[src/rtl/weapons_pkg.sv]
// Shared types for the weapon bank: ship mode constant, error codes and channel states.
package weapons_pkg;

    localparam logic [3:0] ATTACK_MODE = 4'b0010;

    typedef enum logic [1:0] {
        ErrNone  = 2'd0,
        ErrMode  = 2'd1,
        ErrEmpty = 2'd2,
        ErrBusy  = 2'd3
    } err_e;

    typedef enum logic [1:0] {
        StReady    = 2'd0,
        StReload   = 2'd1,
        StCooldown = 2'd2
    } ch_state_e;

endpackage

[src/rtl/weapon_bank_controller_if.sv]
// Command/status bundle between the command decoder, the weapon bank and the ammo display.
interface weapon_bank_controller_if #(
    parameter int unsigned N_CH   = 4,
    parameter int unsigned AMMO_W = 9,
    parameter int unsigned RATE_W = 4
);
    localparam int unsigned SEL_W = (N_CH > 1) ? $clog2(N_CH) : 1;

    logic [3:0]             mode_sel;
    logic [N_CH-1:0]        fire;
    logic [N_CH*RATE_W-1:0] fire_rate;
    logic                   load_req;
    logic [SEL_W-1:0]       ch_sel;
    logic [AMMO_W-1:0]      load_ammo;
    logic                   cap_load;
    logic [AMMO_W-1:0]      cap_in;
    logic [N_CH*AMMO_W-1:0] ammo_out;
    logic [N_CH-1:0]        busy;
    logic [N_CH-1:0]        shot;
    logic                   error;
    logic [1:0]             err_code;

    modport master (
        output mode_sel, fire, fire_rate, load_req, ch_sel, load_ammo, cap_load, cap_in,
        input  ammo_out, busy, shot, error, err_code
    );

    modport slave (
        input  mode_sel, fire, fire_rate, load_req, ch_sel, load_ammo, cap_load, cap_in,
        output ammo_out, busy, shot, error, err_code
    );

endinterface

[src/rtl/weapon_channel.sv]
// One weapon channel: READY/RELOAD/COOLDOWN FSM, saturating ammo register and shared timer.
module weapon_channel
    import weapons_pkg::*;
#(
    parameter int unsigned AMMO_W       = 9,
    parameter int unsigned RATE_W       = 4,
    parameter int unsigned RELOAD_CYC   = 8,
    parameter int unsigned COOLDOWN_CYC = 2
) (
    input  logic              clk,
    input  logic              rst,
    input  logic              fire,
    input  logic              attack,
    input  logic              load,
    input  logic [RATE_W-1:0] rate,
    input  logic [AMMO_W-1:0] load_ammo,
    input  logic [AMMO_W-1:0] capacity,
    output logic [AMMO_W-1:0] ammo,
    output logic              busy,
    output logic              shot,
    output err_e              fault
);

    localparam int unsigned TMAX  = (RELOAD_CYC > COOLDOWN_CYC) ? RELOAD_CYC : COOLDOWN_CYC;
    localparam int unsigned TMR_W = $clog2(TMAX + 1);
    localparam logic [TMR_W-1:0] RL_INIT = TMR_W'(RELOAD_CYC - 1);
    localparam logic [TMR_W-1:0] CD_INIT = (COOLDOWN_CYC > 0) ? TMR_W'(COOLDOWN_CYC - 1) : '0;

    ch_state_e         state_q, state_d;
    logic [AMMO_W-1:0] ammo_q, ammo_d, target_q, target_d;
    logic [TMR_W-1:0]  timer_q, timer_d;
    logic              shot_q, shot_d;

    logic [AMMO_W:0]   sum;
    logic [AMMO_W-1:0] capped;
    logic [AMMO_W-1:0] step;

    always_comb begin
        // Sum kept one bit wider so a full bank plus a large reload cannot wrap.
        sum    = {1'b0, ammo_q} + {1'b0, load_ammo};
        capped = (sum > {1'b0, capacity}) ? capacity : sum[AMMO_W-1:0];
        step   = (rate == '0) ? AMMO_W'(1) : AMMO_W'(rate);
    end

    always_comb begin
        state_d  = state_q;
        ammo_d   = ammo_q;
        target_d = target_q;
        timer_d  = timer_q;
        shot_d   = 1'b0;
        fault    = ErrNone;
        unique case (state_q)
            StReady: begin
                if (load) begin
                    state_d  = StReload;
                    target_d = capped;
                    timer_d  = RL_INIT;
                    if (fire) fault = ErrBusy;
                end else if (fire) begin
                    if (!attack) begin
                        fault = ErrMode;
                    end else if (ammo_q == '0) begin
                        fault = ErrEmpty;
                    end else begin
                        ammo_d = (ammo_q > step) ? ammo_q - step : '0;
                        shot_d = 1'b1;
                        if (COOLDOWN_CYC > 0) begin
                            state_d = StCooldown;
                            timer_d = CD_INIT;
                        end
                    end
                end
            end
            StCooldown: begin
                if (load) begin
                    state_d  = StReload;
                    target_d = capped;
                    timer_d  = RL_INIT;
                end else if (timer_q == '0) begin
                    state_d = StReady;
                end else begin
                    timer_d = timer_q - 1'b1;
                end
            end
            StReload: begin
                if (fire) fault = ErrBusy;
                if (timer_q == '0) begin
                    ammo_d  = target_q;
                    state_d = StReady;
                end else begin
                    timer_d = timer_q - 1'b1;
                end
            end
            default: state_d = StReady;
        endcase
    end

    always_ff @(posedge clk or posedge rst) begin
        if (rst) begin
            state_q  <= StReady;
            ammo_q   <= '0;
            target_q <= '0;
            timer_q  <= '0;
            shot_q   <= 1'b0;
        end else begin
            state_q  <= state_d;
            ammo_q   <= ammo_d;
            target_q <= target_d;
            timer_q  <= timer_d;
            shot_q   <= shot_d;
        end
    end

    assign ammo = ammo_q;
    assign busy = (state_q == StReload);
    assign shot = shot_q;

endmodule

[src/rtl/weapon_bank_controller.sv]
// Bank of weapon channels with a shared capacity register and registered error reporting.
module weapon_bank_controller
    import weapons_pkg::*;
#(
    parameter int unsigned N_CH         = 4,
    parameter int unsigned AMMO_W       = 9,
    parameter int unsigned RATE_W       = 4,
    parameter int unsigned RELOAD_CYC   = 8,
    parameter int unsigned COOLDOWN_CYC = 2
) (
    input logic                     clk,
    input logic                     rst,
    weapon_bank_controller_if.slave bus
);

    localparam int unsigned SEL_W = (N_CH > 1) ? $clog2(N_CH) : 1;

    logic [AMMO_W-1:0]      cap_q;
    logic                   err_q;
    err_e                   code_q, code_d;
    logic                   attack;
    logic [N_CH*AMMO_W-1:0] ammo_flat;
    logic [N_CH-1:0]        busy_flat;
    logic [N_CH-1:0]        shot_flat;
    err_e                   fault [N_CH];

    assign attack = (bus.mode_sel == ATTACK_MODE);

    for (genvar i = 0; i < N_CH; i++) begin : g_ch
        weapon_channel #(
            .AMMO_W      (AMMO_W),
            .RATE_W      (RATE_W),
            .RELOAD_CYC  (RELOAD_CYC),
            .COOLDOWN_CYC(COOLDOWN_CYC)
        ) u_ch (
            .clk      (clk),
            .rst      (rst),
            .fire     (bus.fire[i]),
            .attack   (attack),
            .load     (bus.load_req && (bus.ch_sel == SEL_W'(i))),
            .rate     (bus.fire_rate[i*RATE_W +: RATE_W]),
            .load_ammo(bus.load_ammo),
            .capacity (cap_q),
            .ammo     (ammo_flat[i*AMMO_W +: AMMO_W]),
            .busy     (busy_flat[i]),
            .shot     (shot_flat[i]),
            .fault    (fault[i])
        );
    end

    // Lowest faulting channel wins; a rejected reload request overrides them all.
    always_comb begin
        code_d = ErrNone;
        for (int i = N_CH - 1; i >= 0; i--) begin
            if (fault[i] != ErrNone) code_d = fault[i];
        end
        if (bus.load_req && (32'(bus.ch_sel) < N_CH) && busy_flat[bus.ch_sel]) code_d = ErrBusy;
    end

    always_ff @(posedge clk or posedge rst) begin
        if (rst) begin
            cap_q  <= '1;
            err_q  <= 1'b0;
            code_q <= ErrNone;
        end else begin
            if (bus.cap_load) cap_q <= bus.cap_in;
            err_q  <= (code_d != ErrNone);
            code_q <= code_d;
        end
    end

    assign bus.ammo_out = ammo_flat;
    assign bus.busy     = busy_flat;
    assign bus.shot     = shot_flat;
    assign bus.error    = err_q;
    assign bus.err_code = code_q;

endmodule
[src/flat_wrapper.sv]
// flat-port wrapper written by rule: the top's interface ports become plain ports
module weapon_bank_controller_flat import weapons_pkg::*;
#(
    parameter int unsigned N_CH         = 4,
    parameter int unsigned AMMO_W       = 9,
    parameter int unsigned RATE_W       = 4,
    parameter int unsigned RELOAD_CYC   = 8,
    parameter int unsigned COOLDOWN_CYC = 2
)
  (clk, rst, bus_mode_sel, bus_fire, bus_fire_rate, bus_load_req, bus_ch_sel, bus_load_ammo, bus_cap_load, bus_cap_in, bus_ammo_out, bus_busy, bus_shot, bus_error, bus_err_code);
  weapon_bank_controller_if #(.N_CH(N_CH), .AMMO_W(AMMO_W), .RATE_W(RATE_W)) bus_i ();
  input logic clk;
  input logic rst;
  input wire logic [$bits(bus_i.mode_sel)-1:0] bus_mode_sel;
  input wire logic [$bits(bus_i.fire)-1:0] bus_fire;
  input wire logic [$bits(bus_i.fire_rate)-1:0] bus_fire_rate;
  input wire logic [$bits(bus_i.load_req)-1:0] bus_load_req;
  input wire logic [$bits(bus_i.ch_sel)-1:0] bus_ch_sel;
  input wire logic [$bits(bus_i.load_ammo)-1:0] bus_load_ammo;
  input wire logic [$bits(bus_i.cap_load)-1:0] bus_cap_load;
  input wire logic [$bits(bus_i.cap_in)-1:0] bus_cap_in;
  output wire logic [$bits(bus_i.ammo_out)-1:0] bus_ammo_out;
  output wire logic [$bits(bus_i.busy)-1:0] bus_busy;
  output wire logic [$bits(bus_i.shot)-1:0] bus_shot;
  output wire logic [$bits(bus_i.error)-1:0] bus_error;
  output wire logic [$bits(bus_i.err_code)-1:0] bus_err_code;
  assign bus_i.mode_sel = bus_mode_sel;
  assign bus_i.fire = bus_fire;
  assign bus_i.fire_rate = bus_fire_rate;
  assign bus_i.load_req = bus_load_req;
  assign bus_i.ch_sel = bus_ch_sel;
  assign bus_i.load_ammo = bus_load_ammo;
  assign bus_i.cap_load = bus_cap_load;
  assign bus_i.cap_in = bus_cap_in;
  assign bus_ammo_out = bus_i.ammo_out;
  assign bus_busy = bus_i.busy;
  assign bus_shot = bus_i.shot;
  assign bus_error = bus_i.error;
  assign bus_err_code = bus_i.err_code;
  weapon_bank_controller #(.N_CH(N_CH), .AMMO_W(AMMO_W), .RATE_W(RATE_W), .RELOAD_CYC(RELOAD_CYC), .COOLDOWN_CYC(COOLDOWN_CYC)) u_core (.clk(clk), .rst(rst), .bus(bus_i));
endmodule
[config.mk]
export PLATFORM = ihp-sg13g2
export DESIGN_NAME = weapon_bank_controller_flat
export DESIGN_NICKNAME = d
export VERILOG_FILES = /design/src/rtl/weapons_pkg.sv /design/src/rtl/weapon_bank_controller_if.sv /design/src/rtl/weapon_channel.sv /design/src/rtl/weapon_bank_controller.sv /design/src/flat_wrapper.sv
export SDC_FILE = /design/constraint.sdc
export NUM_CORES = 1
export LEC_CHECK = 0
export ABC_AREA = 1
export BUFFER_PORTS_ARGS = -buffer_cell sg13g2_buf_4
export CELL_PAD_IN_SITES_DETAIL_PLACEMENT = 0
export CELL_PAD_IN_SITES_GLOBAL_PLACEMENT = 1
export CORE_ASPECT_RATIO = 0.9
export CORE_MARGIN = 25
export CORE_UTILIZATION = 50
export DETAILED_ROUTE_END_ITERATION = 7
export GPL_TIMING_DRIVEN = 1
export HOLD_SLACK_MARGIN = 0.05
export PLACE_DENSITY = 0.95
export SETUP_SLACK_MARGIN = 0.2
export SLEW_MARGIN = 20
export SYNTH_ARGS = -nofsm -noshare
export SYNTH_HDL_FRONTEND = slang
export SYNTH_SLANG_ARGS = --single-unit
[constraint.sdc]
create_clock -name clk -period 4.78 [get_ports clk]
set_input_delay 0.717 -clock clk [delete_from_list [all_inputs] [get_ports clk]]
set_output_delay 0.717 -clock clk [all_outputs]
set_load 0.005 [all_outputs]
==> results.toml, run 1 <==
[timing]
slew-limit-headroom_pct = 78.5
tightest_slew_ns = 0.540
finalWorstSetupSlack_ns = 2.36
hold_viol = 0
final-setup-viol-count = 0
tns_ns = 0
fin_worst_skew_ns = 0.00211
slew_viol_final = 0
fmax_mhz = 413
min_period_ns = 2.42
drv_fanout = 1
rsz0062_at_grt = "no"
post-route-period-util_pct = 50.6

[power_and_ir_drop]
ir_worst_vdd_mv = 9.23
power_density_nw_per_um2 = 288
p_leak_uw = 0.879
total_power_uw = 4950

[setup_path]
r2r_setup_slack_ns = 2.66
crit_type = "in -> reg"
timing.rr.end = "u_core.g_ch[2].u_ch.target_q[7]"
crit_family = "simple AND/OR/NAND/NOR gates"
rr_worst_depth = 18
path_buf_inv = 3
end_kind = "flop"
timing.rr.start = "u_core.g_ch[2].u_ch.ammo[1]"
cpMostUsedCell = "nand2_1"
cp_max_fo = 8
arrival_ns = 2.61
cp_slowest_stage_delay_ns = 0.16
crit_chain = "buf_4 > buf_1 > nand2_1 > o21ai_1 > nand2_2 > nand2_1 > nand2_2 > nand3_1 > nand3_1 > nand2_2 > nand2_1 > nand2_2 > nand2_1 > nand2_2 > xnor2_1 > nand2_1 > nand2_1 > buf_1 > nand2_2 > nand2_1 > nand3_1 > nand2_1"
worstSetupStartpointType = "input port"
critPathSlowestCell = "buf_1"
worst-endpoint-required_ns = 4.97

[outcome]
failed_checks = "max-fanout violations"
status = "finished, violations left"

[grt]
overflow = 0
antenna_found_initial = 0
grt_start_max_net_pins = 17
grt_usage_pct = 8.84
grt_pass1_vias = 8084
grt_pass1_wl_mm = 52.7

[clocking]
cts-root-buf = "buf_8"
cts_tree = "built"
clkSlewWorstSetupHoldPaths_ns = 0.03
cts_setup_buffers = 0
clock_latency_ns = 0.30
max-clock-path-buffers = 2
post_cts_resized = 0
cts_buffers = 17
cts.sinks = 112
cts_hold_buf = 0
h-tree-depth = 4

[routing]
via_per_inst = 6.07
wire_per_inst_um = 24.8
drt_wl_total_mm = 33.9
ant_nets = 0
vias = 8309
drc = 0
drtIter0Drc = 444
drt-pass1-iter-count = 5

[synthesis]
synth_fp_nets = 1308
seq_area_frac_synth_pct = 35.7
yosysWarnings = 1
synthFlopType = "dfrbpq_1"
synth.avg_cell_area_um2 = 12.2
synth_common_cells = "nand2_1, inv_1, nand3_1"
yosysTopAreaCell = "dfrbpq_1"
synth_top_area_share_pct = 35.7
ys_ff_latch = 112
syn_area_um2 = 15400
synth_area_leaders = "dfrbpq_1, nand2_1, nand3_1, inv_1, nor2_1"
yosysMostFrequentCell = "nand2_1"
syn_inst = 1260
synth_cell_types = 33

[floorplan]
start_util_pct = 51.3
die_h_um = 216
die-area_um2 = 50800
core_area_um2 = 30000
die_w_um = 235
row_count = 43
ioPinCount = 95
nWellTaps = 0

[cells_and_area]
layout-drive-gt1-share_pct = 10.4
area_growth_syn_to_layout_pct = 11.8
nNetsFinal = 1419
diodes = 0
post-route-util_pct = 57.4

[hold_path]
worstHoldEndpoint = "u_core.g_ch[2].u_ch.timer_q[3]"
hp-class = "reg -> reg"
hold_start = "u_core.g_ch[2].u_ch.timer_q[3]"
min_path_cells = 2

[run]
cap_violations = 0

[place]
dp.final_hpwl_mm = 27.3
pre_cts_ws_ns = 2.09
gp_congestion = 0.499
portBuffers = 94
-- logic make-up after synthesis --
group | synth area share (%)
AOI/OAI and AO/OA | 12.4
and+or+nand+nor | 35.3
buffers and inverters | 10.5
DFF | 35.7
xor gates and xnor gates | 6.13
-- worst max path at each step --
| stage | from | end | slack, ns | depth (start not counted) |
|---|---|---|---|---|
| floorplan | rst | u_core.bus.err_code[0] | 1.93 | 1 |
| global placement | bus_load_ammo[1] | u_core.g_ch[0].u_ch.target_q[2] | 2.18 | 22 |
| detailed placement | bus_load_ammo[1] | u_core.g_ch[0].u_ch.target_q[6] | 2.09 | 22 |
| CTS | bus_load_ammo[1] | u_core.g_ch[0].u_ch.target_q[6] | 2.39 | 22 |
| global route | bus_load_ammo[1] | u_core.g_ch[0].u_ch.target_q[5] | 2.14 | 22 |
| finish | bus_load_ammo[1] | u_core.g_ch[0].u_ch.target_q[6] | 2.36 | 22 |
-- worst min-delay path, cell delays in order, from the launching register on --
cell and delay (ns):
dfrbpq_1 0.17, inv_1 0.04, a21oi_1 0.03
-- cells in the final DEF, fill, tap and decap left out, drive strengths merged --
master and n:
nor3 27, xnor2 30, a21oi 78, a22oi 37, o21ai 75, a221oi 3
and2 4, xor2 35, or2 1, and4 2, nor2b 21, nand2 329
and3 2, buf 176, inv 153, a21o 6, or4 1, nand2b 25
nand4 6, nor2 102, dfrbpq 112, nand3b 11, nand3 131, nor4 2
-- layout make-up --
cell class	count	area [um2]
Clock buffer	17	749
Timing Repair Buffer	159	1840
Multi-Input combinational cell	928	8290
Inverter	153	838
Fill cell	1753	12800
Sequential cell	112	5490
-- through the flow --
step / cells / hold slack, ns / cell area [um2]
final: 1369 / 0.286 / 17200
after global routing: 1369 / 0.309 / 17200
after CTS: 1369 / 0.288 / 17200
after detailed placement: 1352 / 0.280 / 16400
after global placement: 1352 / 0.272 / 16400
after floorplan: 1260 / 0.261 / 15400
-- state kept, by name, indices dropped and copies added (netlist names) --
signal	flops
u_core.cap_q	9
u_core.g_ch.u_ch.target_q	36
u_core.bus.err_code	2
u_core.bus.error	1
u_core.g_ch.u_ch.ammo	36
u_core.g_ch.u_ch.shot	4
u_core.g_ch.u_ch.timer_q	16
u_core.g_ch.u_ch.state_q	8
-- per-layer routing --
metal	GRT usage (%)	vias to the layer above	routed length, um
Metal1	-	4367	-
Metal2	21.1	3715	17100
Metal3	14.7	223	15400
Metal4	0.152	4	1440
Metal5	0	-	35
-- power by group --
part | internal [uW] | switching, uW
Clock | 501 | 262
Sequential | 1780 | 297
Combinational | 898 | 1220
Total | 3180 | 1780
Note: power is estimated with default switching activity, not from simulation.
==> inputs of run 2 (changes only) <==
--- a/config.mk
+++ b/config.mk
@@ -11,11 +11,11 @@
 export CELL_PAD_IN_SITES_GLOBAL_PLACEMENT = 1
 export CORE_ASPECT_RATIO = 0.9
 export CORE_MARGIN = 25
-export CORE_UTILIZATION = 50
+export CORE_UTILIZATION = 42
 export DETAILED_ROUTE_END_ITERATION = 7
 export GPL_TIMING_DRIVEN = 1
 export HOLD_SLACK_MARGIN = 0.05
-export PLACE_DENSITY = 0.95
+export PLACE_DENSITY = 0.87
 export SETUP_SLACK_MARGIN = 0.2
 export SLEW_MARGIN = 20
 export SYNTH_ARGS = -nofsm -noshare
==> constraint.sdc (replaced) <==
create_clock -name clk -period 2.1 [get_ports clk]
set_input_delay 0.315 -clock clk [delete_from_list [all_inputs] [get_ports clk]]
set_output_delay 0.315 -clock clk [all_outputs]
set_load 0.005 [all_outputs]
==> results.toml, run 2 (synthesized netlist as in run 1, its figures left out) <==
[power_and_ir_drop]
total_power_uw = 12100
clkPwrFrac_pct = 14.4
p_sw_share_pct = 35.9
pwr-share-comb_pct = 47.2
ir_worst_vdd_mv = 41.5
p_leak_uw = 1.19
p_seq_share_pct = 38.4
power_density_nw_per_um2 = 665
intPower_uw = 7740
switchingPower_uw = 4330

[outcome]
status = "finished, violations left"
failed_checks = "max-fanout violations"

[clocking]
h-tree-depth = 4
max-clock-path-buffers = 2
cts_buffers = 17
clock_latency_ns = 0.31
clkSlewWorstSetupHoldPaths_ns = 0.03
cts_tree = "built"
cts-root-buf = "buf_8"
cts.sinks = 112

[grt]
overflow = 0
grt_pass1_wl_mm = 54.4
grt_usage_pct = 8.01
grt_pass1_vias = 8314
grt_start_max_net_pins = 17
antenna_found_initial = 0

[cells_and_area]
area_growth_syn_to_layout_pct = 18.0
post-route-util_pct = 50.8
layout-drive-gt1-share_pct = 15.6
fillCellCount = 2178
final_common_cell = "nand2_1"
nNetsFinal = 1501
diodes = 0
final_cell_mix = "nand2_1, inv_1, nand3_1, buf_1, dfrbpq_1"

[routing]
drt_wl_total_mm = 36.0
drc = 0
drt-pass1-iter-count = 4
via_per_inst = 5.92
ant_nets = 0
vias = 8591
wire_per_inst_um = 24.8
drtIter0Drc = 462

[floorplan]
start_util_pct = 43.1
die_w_um = 252
ioPinCount = 95
die-area_um2 = 58300
core_area_um2 = 35700
die_h_um = 232
row_count = 47
nWellTaps = 0

[timing]
fmax_mhz = 549
post-route-period-util_pct = 86.7
min_period_ns = 1.82
drv_fanout = 1
hold_viol = 0
final-setup-viol-count = 0
slew-limit-headroom_pct = 85.8
slew_viol_final = 0
tightest_slew_ns = 0.357
finalWorstSetupSlack_ns = 0.280
fin_worst_skew_ns = 0.00604
rsz0062_at_grt = "yes"

[setup_path]
timing.rr.start = "u_core.g_ch[0].u_ch.ammo[1]"
end_kind = "flop"
critPathLaunch = "u_core.g_ch[0].u_ch.ammo[1]"
worst-endpoint-required_ns = 2.29
rr_worst_depth = 21
timing.rr.end = "u_core.g_ch[0].u_ch.target_q[5]"
r2r_setup_slack_ns = 0.28
worstSetupStartpointType = "flop"
crit_type = "reg -> reg"
arrival_ns = 2.01
cp_max_fo = 8

[hold_path]
hp-class = "in -> reg"
worstHoldEndpoint = "u_core.cap_q[3]"
min_path_cells = 2
hold_start = "bus_cap_in[3]"

[place]
portBuffers = 94
gp_congestion = 0.513
dp.final_hpwl_mm = 28.7
pre_cts_ws_ns = -0.0351

[run]
cap_violations = 0
[run 2: power groups by stage]
stage,Sequential [uW],Combinational [uW],Clock [uW]
after floorplan,4430,3810,0
after global placement,4670,4920,0
after detailed placement,4680,4990,0
after CTS,4660,5040,1770
after global routing,4740,6330,1840
final,4640,5690,1740
[run 2: worst max-delay path by stage]
stage                                       to  depth (start not counted)
5_1_grt        u_core.g_ch[2].u_ch.target_q[8]                         18
2_1_floorplan  u_core.g_ch[2].u_ch.target_q[0]                         21
3_5_place_dp   u_core.g_ch[3].u_ch.target_q[0]                         21
6_report       u_core.g_ch[0].u_ch.target_q[5]                         21
4_1_cts        u_core.g_ch[0].u_ch.target_q[1]                         19
3_3_place_gp   u_core.g_ch[3].u_ch.target_q[2]                         21
[run 2: layout make-up]
type                            instances  area [um2]  share of cell area [%]
Clock buffer                           17         749                    4.13
Inverter                              153         842                    4.64
Multi-Input combinational cell        928        8470                    46.7
Sequential cell                       112        5500                    30.3
Timing Repair Buffer                  241        2590                    14.2
[run 2: layer usage]
metal | wire length, um | up-vias | share of wire [%] | track usage (%)
Metal5 | 0 | - | 0 | 0
Metal4 | 1110 | 0 | 3.1 | 0
Metal3 | 16500 | 175 | 46 | 13.7
Metal2 | 18400 | 3881 | 51 | 18.8
Metal1 | - | 4535 | - | -
[run 2: worst max-delay path, cell delays in order (launching register included)]
cell	delay (ns)
dfrbpq_2	0.25
nor2_2	0.05
o21ai_1	0.11
nand2_2	0.09
nand2_2	0.05
nand2_2	0.07
nand3_1	0.06
nand3_1	0.12
buf_2	0.12
nand2_2	0.04
nand2_2	0.04
nand2_1	0.04
nand2_1	0.05
nand2_1	0.04
nand2_1	0.05
nor2_1	0.07
nor2b_1	0.05
nand2_2	0.05
nand2_2	0.14
nand2_1	0.06
nand3_1	0.10
nand2_1	0.05
[run 2: per-stage QoR]
step                hold slack, ns  std cells  setup TNS (ns)  area [um2]
finish                       0.158       1451               0       18100
global route                 0.136       1451               0       18100
CTS                          0.137       1403               0       17500
detailed placement           0.281       1385          -0.214       16700
global placement             0.275       1385               0       16700
floorplan                    0.261       1260               0       15400
[run 2: timing repair]
action                     in CTS  in global routing
pin swaps                       1                 27
setup endpoints to repair      18                 56
setup buffers                   1                 48
hold buffers                    0                  0
resized for setup               5                 76
